$ cat src/rtl/i2s_pkg.sv
// Shared constants for the I2S receive path: slot geometry and parameter defaults.
// No logic, no latency, no flow control.
package i2s_pkg;

    localparam int SLOTS_PER_HALF        = 32;
    localparam int COUNT_W               = 5;
    localparam int DEFAULT_WORD_W        = 24;
    localparam int DEFAULT_BCK_DIV_LOG2  = 3;

endpackage : i2s_pkg

$ cat src/rtl/i2s_clkgen.sv
// Free-running mck divider producing sck/bck/lrck/count and the bck-rise sample strobe.
// Outputs are divider flop bits (zero latency after the edge); free-running, no backpressure.
module i2s_clkgen
    import i2s_pkg::*;
#(
    parameter int BCK_DIV_LOG2 = DEFAULT_BCK_DIV_LOG2
) (
    input  logic               mck,
    input  logic               reset,
    output logic               sck,
    output logic               bck,
    output logic               lrck,
    output logic [COUNT_W-1:0] count,
    output logic               sample_en
);

    localparam int L     = BCK_DIV_LOG2;
    localparam int DIV_W = L + $clog2(SLOTS_PER_HALF) + 1;

    // Phase just before bck rises: low L bits = 0111..1.
    localparam logic [L-1:0] SAMPLE_PHASE = {1'b0, {(L-1){1'b1}}};

    logic [DIV_W-1:0] div_q;
    logic [DIV_W-1:0] div_d;

    always_comb begin
        div_d = div_q + DIV_W'(1);
    end

    always_ff @(posedge mck or negedge reset) begin
        if (!reset) begin
            div_q <= '0;
        end else begin
            div_q <= div_d;
        end
    end

    assign sck       = div_q[0];
    assign bck       = div_q[L-1];
    assign count     = div_q[L+4:L];
    assign lrck      = div_q[L+5];
    assign sample_en = (div_q[L-1:0] == SAMPLE_PHASE);

endmodule : i2s_clkgen

$ cat src/rtl/i2s_rx_core.sv
// I2S master clocking plus MSB-first deserializer; word lands on the LSB-sampling bck rise (0 mck latency).
// No backpressure: data_rdy is a one-mck strobe and each new word overwrites data_out.
module i2s_rx_core
    import i2s_pkg::*;
#(
    parameter int WORD_W       = DEFAULT_WORD_W,
    parameter int BCK_DIV_LOG2 = DEFAULT_BCK_DIV_LOG2
) (
    input  logic               mck,
    input  logic               reset,
    input  logic               data_in,
    output logic               sck,
    output logic               bck,
    output logic               lrck,
    output logic [WORD_W-1:0]  data_out,
    output logic [COUNT_W-1:0] count,
    output logic               data_rdy
);

    // Philips framing: MSB in slot 1, so the LSB arrives in slot WORD_W.
    localparam logic [COUNT_W-1:0] LAST_SLOT = COUNT_W'(WORD_W);

    logic              sample_en;
    logic [WORD_W-1:0] shifted;
    logic              word_done;

    logic [WORD_W-1:0] shreg_q,    shreg_d;
    logic [WORD_W-1:0] data_out_q, data_out_d;
    logic              data_rdy_q, data_rdy_d;

    i2s_clkgen #(
        .BCK_DIV_LOG2 (BCK_DIV_LOG2)
    ) u_clkgen (
        .mck       (mck),
        .reset     (reset),
        .sck       (sck),
        .bck       (bck),
        .lrck      (lrck),
        .count     (count),
        .sample_en (sample_en)
    );

    always_comb begin
        shifted    = (shreg_q << 1) | WORD_W'(data_in);
        word_done  = sample_en && (count == LAST_SLOT);
        shreg_d    = shreg_q;
        data_out_d = data_out_q;
        data_rdy_d = word_done;
        if (sample_en) begin
            shreg_d = shifted;
        end
        if (word_done) begin
            data_out_d = shifted;
        end
    end

    always_ff @(posedge mck or negedge reset) begin
        if (!reset) begin
            shreg_q    <= '0;
            data_out_q <= '0;
            data_rdy_q <= 1'b0;
        end else begin
            shreg_q    <= shreg_d;
            data_out_q <= data_out_d;
            data_rdy_q <= data_rdy_d;
        end
    end

    assign data_out = data_out_q;
    assign data_rdy = data_rdy_q;

endmodule : i2s_rx_core

$ cat config.mk
export PLATFORM = ihp-sg13g2
export DESIGN_NAME = i2s_rx_core
export DESIGN_NICKNAME = d
export VERILOG_FILES = /design/src/rtl/i2s_pkg.sv /design/src/rtl/i2s_clkgen.sv /design/src/rtl/i2s_rx_core.sv
export SDC_FILE = /design/constraint.sdc
export NUM_CORES = 1
export LEC_CHECK = 0
export BUFFER_PORTS_ARGS = -buffer_cell sg13g2_buf_2
export CAP_MARGIN = 20
export CORE_MARGIN = 35
export CORE_UTILIZATION = 55
export DETAILED_ROUTE_END_ITERATION = 10
export PLACE_DENSITY = 0.81
export SYNTH_ARGS = -nofsm -noshare
export SYNTH_HDL_FRONTEND = slang
export SYNTH_SLANG_ARGS = --single-unit
$ cat constraint.sdc
create_clock -name mck -period 2 [get_ports mck]
set_clock_uncertainty 0.15 [all_clocks]
set_input_delay 0.2 -clock mck [delete_from_list [all_inputs] [get_ports mck]]
set_output_delay 0.2 -clock mck [all_outputs]
set_load 0.01 [all_outputs]
==> results of run 1 <==
[metal layers]
metal / routed length [µm] / vias to the layer above / GRT usage [%] / part of all wire [%]
Metal1: - / 662 / - / -
Metal2: 3505 / 526 / 8.669 / 55
Metal5: 0 / - / 0 / 0
Metal4: 20 / 0 / 0 / 0.31
Metal3: 2893 / 6 / 6.643 / 45
[cell usage after synthesis]
cell	n	area, µm²
buf_1	6	43.55
buf_2	2	18.14
buf_8	2	47.17
dfrbpq_1	57	2792
inv_1	2	10.89
mux2_1	47	852.8
nand2_1	2	14.52
nand2_2	1	10.89
nand3_1	2	18.14
nand4_1	1	10.89
nor2_1	2	14.52
nor3_1	3	27.22
nor4_1	1	10.89
nor4_2	1	21.77
or3_1	1	12.70
or4_1	1	14.52
xnor2_1	4	58.06
xor2_1	4	58.06
[cell families after synthesis]
logic type / count (synthesis)
xor+xnor: 8
simple gates: 15
flops: 57
buf+inv: 12
mux: 47
[flip-flops by register name (all words and copies together) (netlist names)]
| register | flops |
|---|---|
| u_clkgen.div_q | 9 |
| data_rdy | 1 |
| shreg_q | 23 |
| data_out | 24 |
[path summary, 6_finish.rpt]
kind | startpoint | to | slack, ns | depth (start not counted)
worst max-delay path | u_clkgen.div_q[0]$_DFF_PN0_ | data_out[15]$_DFFE_PN0P_ | 0.39 | 4
worst min-delay path | u_clkgen.div_q[8]$_DFF_PN0_ | u_clkgen.div_q[8]$_DFF_PN0_ | 0.12 | 1
min in group asynchronous | reset | shreg_q[8]$_DFFE_PN0P_ | 0.32 | 2
worst min register to register | u_clkgen.div_q[8]$_DFF_PN0_ | u_clkgen.div_q[8]$_DFF_PN0_ | 0.12 | 1
worst max register to register | u_clkgen.div_q[0]$_DFF_PN0_ | data_out[15]$_DFFE_PN0P_ | 0.39 | 4
max in group asynchronous | reset | data_out[17]$_DFFE_PN0P_ | 0.82 | 4
[layout make-up]
type	instances	area share (%)
clock buffer	17	8.108
multi-input combinational	70	23.27
sequential	57	57.77
inverter	2	0.2252
timing repair buffer	53	9.835
clock inverter	7	0.7883
[per-stage QoR]
step / hold WS, ns / worst slack, ns / util (%) / total power, W
after CTS: 0.1249 / 0.3681 / 71.27 / 0.002512
after global routing: 0.1304 / 0.2469 / 71.27 / 0.002559
after detailed placement: 0.1195 / 0.3669 / 64.45 / 0.001576
after floorplan: 0.1138 / 0.6669 / - / 0.001556
after global placement: 0.1177 / 0.5164 / 64.45 / 0.001574
final: 0.1215 / 0.3866 / 71.27 / 0.002495
[power groups by stage]
stage / clock network, W / registers, W / logic, W
after detailed placement: 0 / 0.00155 / 0.0000231
after global routing: 0.000993 / 0.00154 / 0.0000278
after floorplan: 0 / 0.00155 / 0.00000293
after CTS: 0.000948 / 0.00154 / 0.0000261
final: 0.000931 / 0.00154 / 0.0000257
after global placement: 0 / 0.00155 / 0.0000220
[cell usage in the layout (no fill, tap or decap), drive strengths merged]
master | synthesis | routed
xnor2 | 4 | 4
nor2 | 2 | 2
mux2 | 47 | 47
xor2 | 4 | 4
dfrbpq | 57 | 57
nand2 | 3 | 3
inv | 2 | 9
or3 | 1 | 1
nand3 | 2 | 2
or4 | 1 | 1
nor4 | 2 | 2
buf | 10 | 68
nand4 | 1 | 1
nor3 | 3 | 3
dlygate4sd3 | 0 | 2
==> results.yml, run 1 <==
run_status:
  outcome: "complete, but fails checks"
  violations: "fanout limit"
die:
  die-width_um: 155.7
  boundaryPins: 36
  core_mm2: 0.006782
  fp.dieH_um: 155.7
  dieArea_mm2: 0.02423
  taps: 0
  rows: 21
  start_util_pct: 59.52
timing:
  slew_viol_final: 0
  period_minus_slack_ns: 1.613
  worstMarginPinSlew_ns: 0.4559
  rsz0062_at_grt: "false"
  hold_viol: 0
  relSlewSlack_pct: 81.82
  drv_fanout: 1
  setup_tns_ns: 0
  setup_viol: 0
  period_share_pct: 80.67
  fmax_mhz: 619.8
clocking:
  cts_root_buf: "buf_4"
  clk_path_buf_depth: 2
  clk_pin_slew_worst_paths_ns: 0.03
  clock_sinks: 57
  postCtsSetupBuffers: 0
  clkLatencyLatePin_ns: 0.32
  cts_buffers: 17
  cts_resized: 0
  h-tree-depth: 4
  tritoncts: "built"
  postCtsHoldBufs: 2
critical_path:
  cp-end-kind: "register"
  critical_path_arrival_ns: 1.67
  crit_chain: "nand2_2 > nor4_2 > buf_1 > mux2_1"
  crit_type: "reg -> reg"
  cp_top_family: "simple AND/OR/NAND/NOR gates"
  slowest_stage: "nor4_2"
  crit_buf_inv: 1
  startpoint_type: "register"
  slowest_delay_ns: 0.43
  cp_max_fo: 8
  critPathRequiredTime_ns: 2.05
yosys:
  synth_cells: 139
  synth_compound_area_share_pct: 0
  yosys.area_share.simple_pct: 3.865
  syn_area_per_cell_um2: 29.04
  synth_nets: 142
  synth_area_mm2: 0.004037
  synth_warnings: 1
  synth.area.mux_share_pct: 21.12
  synth_comb_area_leader: "multiplexers"
  synth.ff_latch_count: 57
  synth_xor_area_share_pct: 2.876
  synth_cell_types: 18
  yosysSeqAreaShare_pct: 69.17
route:
  drt-initial-drc-count: 63
  via_per_inst: 5.796
  wire_per_inst_um: 31.17
  dr.pass1.iters: 2
  drt-total-wl_mm: 6.420
  ant_nets: 0
  vias: 1194
  drc: 0
global_routing:
  grt_max_degree: 17
  grt_overflow: 0
  gr-usage-all-layers_pct: 3.780
  grt_pass1_vias: 1373
  antenna_found_initial: 0
  grt_pass1_wl_mm: 9.698
placement:
  place.gp.congestion: 0.5177
  dp.cells: 180
  port_buffers: 35
  dpl_cell_area_mm2: 0.004371
  dp_hpwl_mm: 4.787
pwr:
  peakVddDrop_v: 0.002254
  internal_power_w: 0.002155
  p_seq_share_pct: 61.7
  p_sw_w: 0.0003398
  swShare_pct: 13.62
  combPwrFrac_pct: 1.0
  powerDensity_mw_per_mm2: 516.2
  leakage_nw: 160.7
  clkPwrFrac_pct: 37.3
cells_and_area:
  seqCellArea_mm2: 0.002792
  antenna-diode-count: 0
  nFillCells: 269
  fin_cells: 206
  stdcell_area_mm2: 0.004834
  area_growth_pct: 19.73
  multi_input_area_mm2: 0.001125
  layout-drive-gt1-share_pct: 27.18
  fin_nets: 204
flow_run:
  drv_cap: 0
min_path:
  hold_class: "reg -> reg"
(Power assumes the default switching activity.)
==> run 2, diff against run 1 <==
clock period = 1.59 ns   (was 2 ns; I/O delays follow)
==> run 2 against run 1 <==
Net effect:
- the run still ends with fanout limit unresolved
- critical path depth unchanged
- fmax increased by 15%
- worst setup slack got worse by 0.20 ns
- total power increased by 26%
- core utilization increased by 0.43 points
- via count increased by 2.8%
- wire length decreased by 2.1%
- global-route usage decreased by 0.16 points
- hold slack improved by 0.012 ns
- non-clock buffer count increased by 2
- largest cell class unchanged
==> results.yml, run 2 (synthesized netlist as in run 1, its figures left out) <==
critical_path:
  critical_path_arrival_ns: 1.45
  slowest_delay_ns: 0.30
  crit_buf_inv: 1
  cp_max_fo: 8
  cp_top_family: "simple AND/OR/NAND/NOR gates"
  r2r_start: "u_clkgen.div_q[0]$_DFF_PN0_"
  slowest_stage: "nor2_1"
  crit_type: "reg -> reg"
  r2r_cells: 4
  crit_chain: "nand2_2 > nor2_1 > buf_1 > mux2_1"
  r2r_slack_ns: 0.18
  startpoint_type: "register"
  path_depth: 4
  reg2reg_to: "shreg_q[20]$_DFFE_PN0P_"
  cp-end-kind: "register"
  critPathRequiredTime_ns: 1.64
cells_and_area:
  multi_input_area_mm2: 0.001125
  area_growth_pct: 20.45
  final_common_cell: "dfrbpq_1"
  nFillCells: 263
  seqCellArea_mm2: 0.002792
  utilization_pct: 71.70
  layout-drive-gt1-share_pct: 28.37
  final_cell_mix: "dfrbpq_1 (57), mux2_1 (47), buf_2 (39)"
  antenna-diode-count: 0
  fin_nets: 206
  largest_reg_flops: 24
pwr:
  powerDensity_mw_per_mm2: 644.5
  leakage_nw: 160.8
  peakVddDrop_v: 0.003757
timing:
  setup_viol: 0
  hold_viol: 0
  relSlewSlack_pct: 87.41
  worstMarginPinSlew_ns: 0.3156
  period_share_pct: 88.38
  slew_viol_final: 0
  setup_tns_ns: 0
  fmax_mhz: 711.6
  drv_fanout: 1
  fin_hold_ws_ns: 0.1338
  period_minus_slack_ns: 1.405
  rsz0062_at_grt: "false"
die:
  start_util_pct: 59.52
  core_mm2: 0.006782
  dieArea_mm2: 0.02423
  taps: 0
  die-width_um: 155.7
  rows: 21
  boundaryPins: 36
  fp.dieH_um: 155.7
min_path:
  hold_end: "u_clkgen.div_q[8]$_DFF_PN0_"
  whs_path_depth: 1
  holdCritStartpoint: "u_clkgen.div_q[8]$_DFF_PN0_"
  hold_class: "reg -> reg"
clocking:
  clk_pin_slew_worst_paths_ns: 0.03
  cts_buffers: 17
  postCtsSetupBuffers: 0
  clkLatencyLatePin_ns: 0.31
  h-tree-depth: 4
  clock_sinks: 57
  clk_path_buf_depth: 2
  cts_root_buf: "buf_4"
  postCtsHoldBufs: 2
  cts_resized: 0
  tritoncts: "built"
placement:
  dp_hpwl_mm: 4.757
  port_buffers: 35
  place.gp.congestion: 0.5124
route:
  vias: 1228
  drt-initial-drc-count: 48
  via_per_inst: 5.904
  wire_per_inst_um: 30.21
  ant_nets: 0
  metal2Wirelength_mm: 3.381
  dr.pass1.iters: 4
  wl_metal4_um: 38
  drt-total-wl_mm: 6.284
  wl_metal3_mm: 2.864
  drc: 0
global_routing:
  grt_pass1_vias: 1361
  grt_max_degree: 17
  gr-usage-all-layers_pct: 3.622
  grt_overflow: 0
  antenna_found_initial: 0
  grt_pass1_wl_mm: 9.532
flow_run:
  drv_cap: 0
run_status:
  violations: "fanout limit"
  outcome: "complete, but fails checks"
-- run 2: cell count changes in the layout (fill, tap and decap cells not counted) --
| cell | change |
|---|---|
| buf_1 | -1 |
| buf_8 | +1 |
| buf_4 | -1 |
| buf_2 | +3 |
-- run 2: final cells by class --
cell class	count	share of cell area (%)
Inverter	2	0.2239
Clock buffer	17	8.060
Clock inverter	7	0.7836
Multi-Input combinational cell	70	23.13
Sequential cell	57	57.43
Timing Repair Buffer	55	10.37
-- run 2: report_power, final --
group	switching, W	total, W	internal [W]
Sequential	0.00000351	0.00194	0.00193
Clock	0.000401	0.00117	0.000767
Combinational	0.0000200	0.0000311	0.0000110
-- run 2: stage by stage --
stage | instances | setup WS [ns] | total power (W) | area [µm²]
6_report | 208 | 0.1848 | 0.003134 | 4863
3_3_place_gp | 182 | 0.2679 | 0.001980 | 4400
4_1_cts | 208 | 0.1676 | 0.003154 | 4863
3_5_place_dp | 182 | 0.1996 | 0.001981 | 4400
2_1_floorplan | 139 | 0.2569 | 0.001957 | 4037
5_1_grt | 208 | 0.09154 | 0.003211 | 4863
-- run 2: worst max-delay path by stage --
stage,startpoint,end
final,u_clkgen.div_q[0]$_DFF_PN0_,shreg_q[20]$_DFFE_PN0P_
after global routing,u_clkgen.div_q[0]$_DFF_PN0_,shreg_q[20]$_DFFE_PN0P_
after CTS,u_clkgen.div_q[0]$_DFF_PN0_,shreg_q[20]$_DFFE_PN0P_
after detailed placement,u_clkgen.div_q[0]$_DFF_PN0_,shreg_q[5]$_DFFE_PN0P_
after global placement,u_clkgen.div_q[0]$_DFF_PN0_,data_out[11]$_DFFE_PN0P_
after floorplan,u_clkgen.div_q[0]$_DFF_PN0_,data_out[0]$_DFFE_PN0P_
-- run 2: per-layer routing --
| layer | track usage, % | share of wire, % | vias to the layer above |
|---|---|---|---|
| Metal1 | - | - | 665 |
| Metal2 | 8.595 | 54 | 555 |
| Metal3 | 6.136 | 46 | 8 |
| Metal4 | 0 | 0.60 | 0 |
| Metal5 | 0 | 0 | - |
==> run 3, diff against run 2 <==
ABC_CLOCK_PERIOD_IN_PS = 1590   (was default)
RECOVER_POWER = 100   (was default)
==> run 3 against run 2 <==
Net effect:
- the flow still finishes with violations (fanout limit)
- register-to-register slack hardly changed
- total power about the same
- first-iteration DRC count increased by 6.3%
- clock power hardly changed
- fmax rose by 0.32%
- non-clock buffer count is the same
- highest routed layer unchanged
==> results.yml, run 3 (synthesized netlist as in run 1, its figures left out) <==
timing:
  slew_viol_final: 0
  drv_fanout: 1
  period_share_pct: 88.09
  fmax_mhz: 713.9
  relSlewSlack_pct: 87.57
  setup_viol: 0
  rsz0062_at_grt: "false"
  setup_tns_ns: 0
  worstMarginPinSlew_ns: 0.3116
  hold_viol: 0
  layout_setup_ws_ns: 0.1893
  period_minus_slack_ns: 1.401
die:
  core_mm2: 0.006782
  start_util_pct: 59.52
  taps: 0
  dieArea_mm2: 0.02423
  fp.dieH_um: 155.7
  rows: 21
  boundaryPins: 36
  die-width_um: 155.7
route:
  via_per_inst: 5.851
  drc: 0
  wire_per_inst_um: 30.13
  wl_metal4_um: 45
  metal2Wirelength_mm: 3.347
  drt-total-wl_mm: 6.266
  drt-initial-drc-count: 51
  vias: 1217
  ant_nets: 0
  dr.pass1.iters: 3
  wl_metal3_mm: 2.873
clocking:
  clk_path_buf_depth: 2
  tritoncts: "built"
  cts_resized: 0
  clock_sinks: 57
  clk_pin_slew_worst_paths_ns: 0.03
  cts_buffers: 17
  cts_root_buf: "buf_4"
  h-tree-depth: 4
  clkLatencyLatePin_ns: 0.32
critical_path:
  crit_type: "reg -> reg"
  r2r_cells: 4
  endpoint: "shreg_q[20]$_DFFE_PN0P_"
  r2r_start: "u_clkgen.div_q[0]$_DFF_PN0_"
  reg2reg_to: "shreg_q[20]$_DFFE_PN0P_"
  critical_path_arrival_ns: 1.45
  r2r_slack_ns: 0.19
  startpoint_type: "register"
  critPathLaunch: "u_clkgen.div_q[0]$_DFF_PN0_"
  cp_max_fo: 8
  cp-end-kind: "register"
  critPathRequiredTime_ns: 1.64
cells_and_area:
  final_cell_mix: "dfrbpq_1 (57), buf_1 (49), mux2_1 (47)"
  stdcell_area_mm2: 0.004797
  area_growth_pct: 18.83
  layout-drive-gt1-share_pct: 11.06
  antenna-diode-count: 0
  nFillCells: 276
  fin_nets: 206
  seqCellArea_mm2: 0.002792
  final_common_cell: "dfrbpq_1"
  largest_reg_flops: 24
  utilization_pct: 70.73
  multi_input_area_mm2: 0.001125
flow_run:
  drv_cap: 0
placement:
  place.gp.congestion: 0.5124
  dp_hpwl_mm: 4.757
  dpl_cell_area_mm2: 0.004400
  port_buffers: 35
  dpl_worst_slack_ns: 0.1996
min_path:
  holdCritStartpoint: "u_clkgen.div_q[8]$_DFF_PN0_"
  hold_class: "reg -> reg"
  whs_path_depth: 1
run_status:
  outcome: "complete, but fails checks"
  violations: "fanout limit"
pwr:
  p_seq_share_pct: 61.8
  clkPwrFrac_pct: 37.3
  peakVddDrop_v: 0.002845
  internal_power_w: 0.002709
  swShare_pct: 13.52
  powerDensity_mw_per_mm2: 653.0
  p_sw_w: 0.0004236
  combPwrFrac_pct: 1.0
  leakage_nw: 160.9
global_routing:
  grt_pass1_wl_mm: 9.532
  grt_overflow: 0
  antenna_found_initial: 0
  gr-usage-all-layers_pct: 3.622
  grt_pass1_vias: 1361
  grt_max_degree: 17
[run 3: cell count changes in the layout (fill, tap and decap cells not counted)]
| cell | change |
|---|---|
| buf_2 | -36 |
| buf_1 | +36 |
[run 3: power groups by stage]
stage / logic, W / registers, W / clock network, W
after detailed placement: 0.0000284 / 0.00195 / 0
after global placement: 0.0000268 / 0.00195 / 0
after global routing: 0.0000331 / 0.00193 / 0.00124
after floorplan: 0.00000368 / 0.00195 / 0
after CTS: 0.0000315 / 0.00194 / 0.00119
final: 0.0000301 / 0.00194 / 0.00117
[run 3: critical path, stage by stage (launching register included)]
cell,delay [ns]
dfrbpq_1,0.25
nand2_2,0.16
nor2_1,0.29
buf_1,0.23
mux2_1,0.20
[run 3: metal layers]
layer | share of wire [%] | global-route usage (%) | up-vias
Metal5 | 0 | 0 | -
Metal2 | 53 | 8.595 | 547
Metal1 | - | - | 665
Metal4 | 0.72 | 0 | 0
Metal3 | 46 | 6.136 | 5
[run 3: repair_timing]
item                                   CTS  global route
hold buffers                             2             0
endpoints found under the hold margin    5             0
setup buffers                            0             0
[run 3: final cells by class]
type | count | area share, %
clock buffer | 17 | 8.169
inverter | 2 | 0.2269
multi-input combinational | 70 | 23.45
clock inverter | 7 | 0.7943
timing repair buffer | 55 | 9.153
sequential | 57 | 58.21
[run 3: per-stage QoR]
step / total power [W] / instances / hold WS, ns
CTS: 0.003154 / 208 / 0.1349
finish: 0.003132 / 208 / 0.1290
detailed placement: 0.001981 / 182 / 0.1182
floorplan: 0.001957 / 139 / 0.1060
global route: 0.003210 / 208 / 0.1480
global placement: 0.001980 / 182 / 0.1182
[run 3: how the worst min path moves through the flow]
| stage | slack, ns | end |
|---|---|---|
| finish | 0.13 | u_clkgen.div_q[8]$_DFF_PN0_ |
| global route | 0.15 | u_clkgen.div_q[8]$_DFF_PN0_ |
| CTS | 0.13 | u_clkgen.div_q[8]$_DFF_PN0_ |
| detailed placement | 0.12 | u_clkgen.div_q[8]$_DFF_PN0_ |
| global placement | 0.12 | u_clkgen.div_q[8]$_DFF_PN0_ |
| floorplan | 0.11 | data_out[0]$_DFFE_PN0P_ |
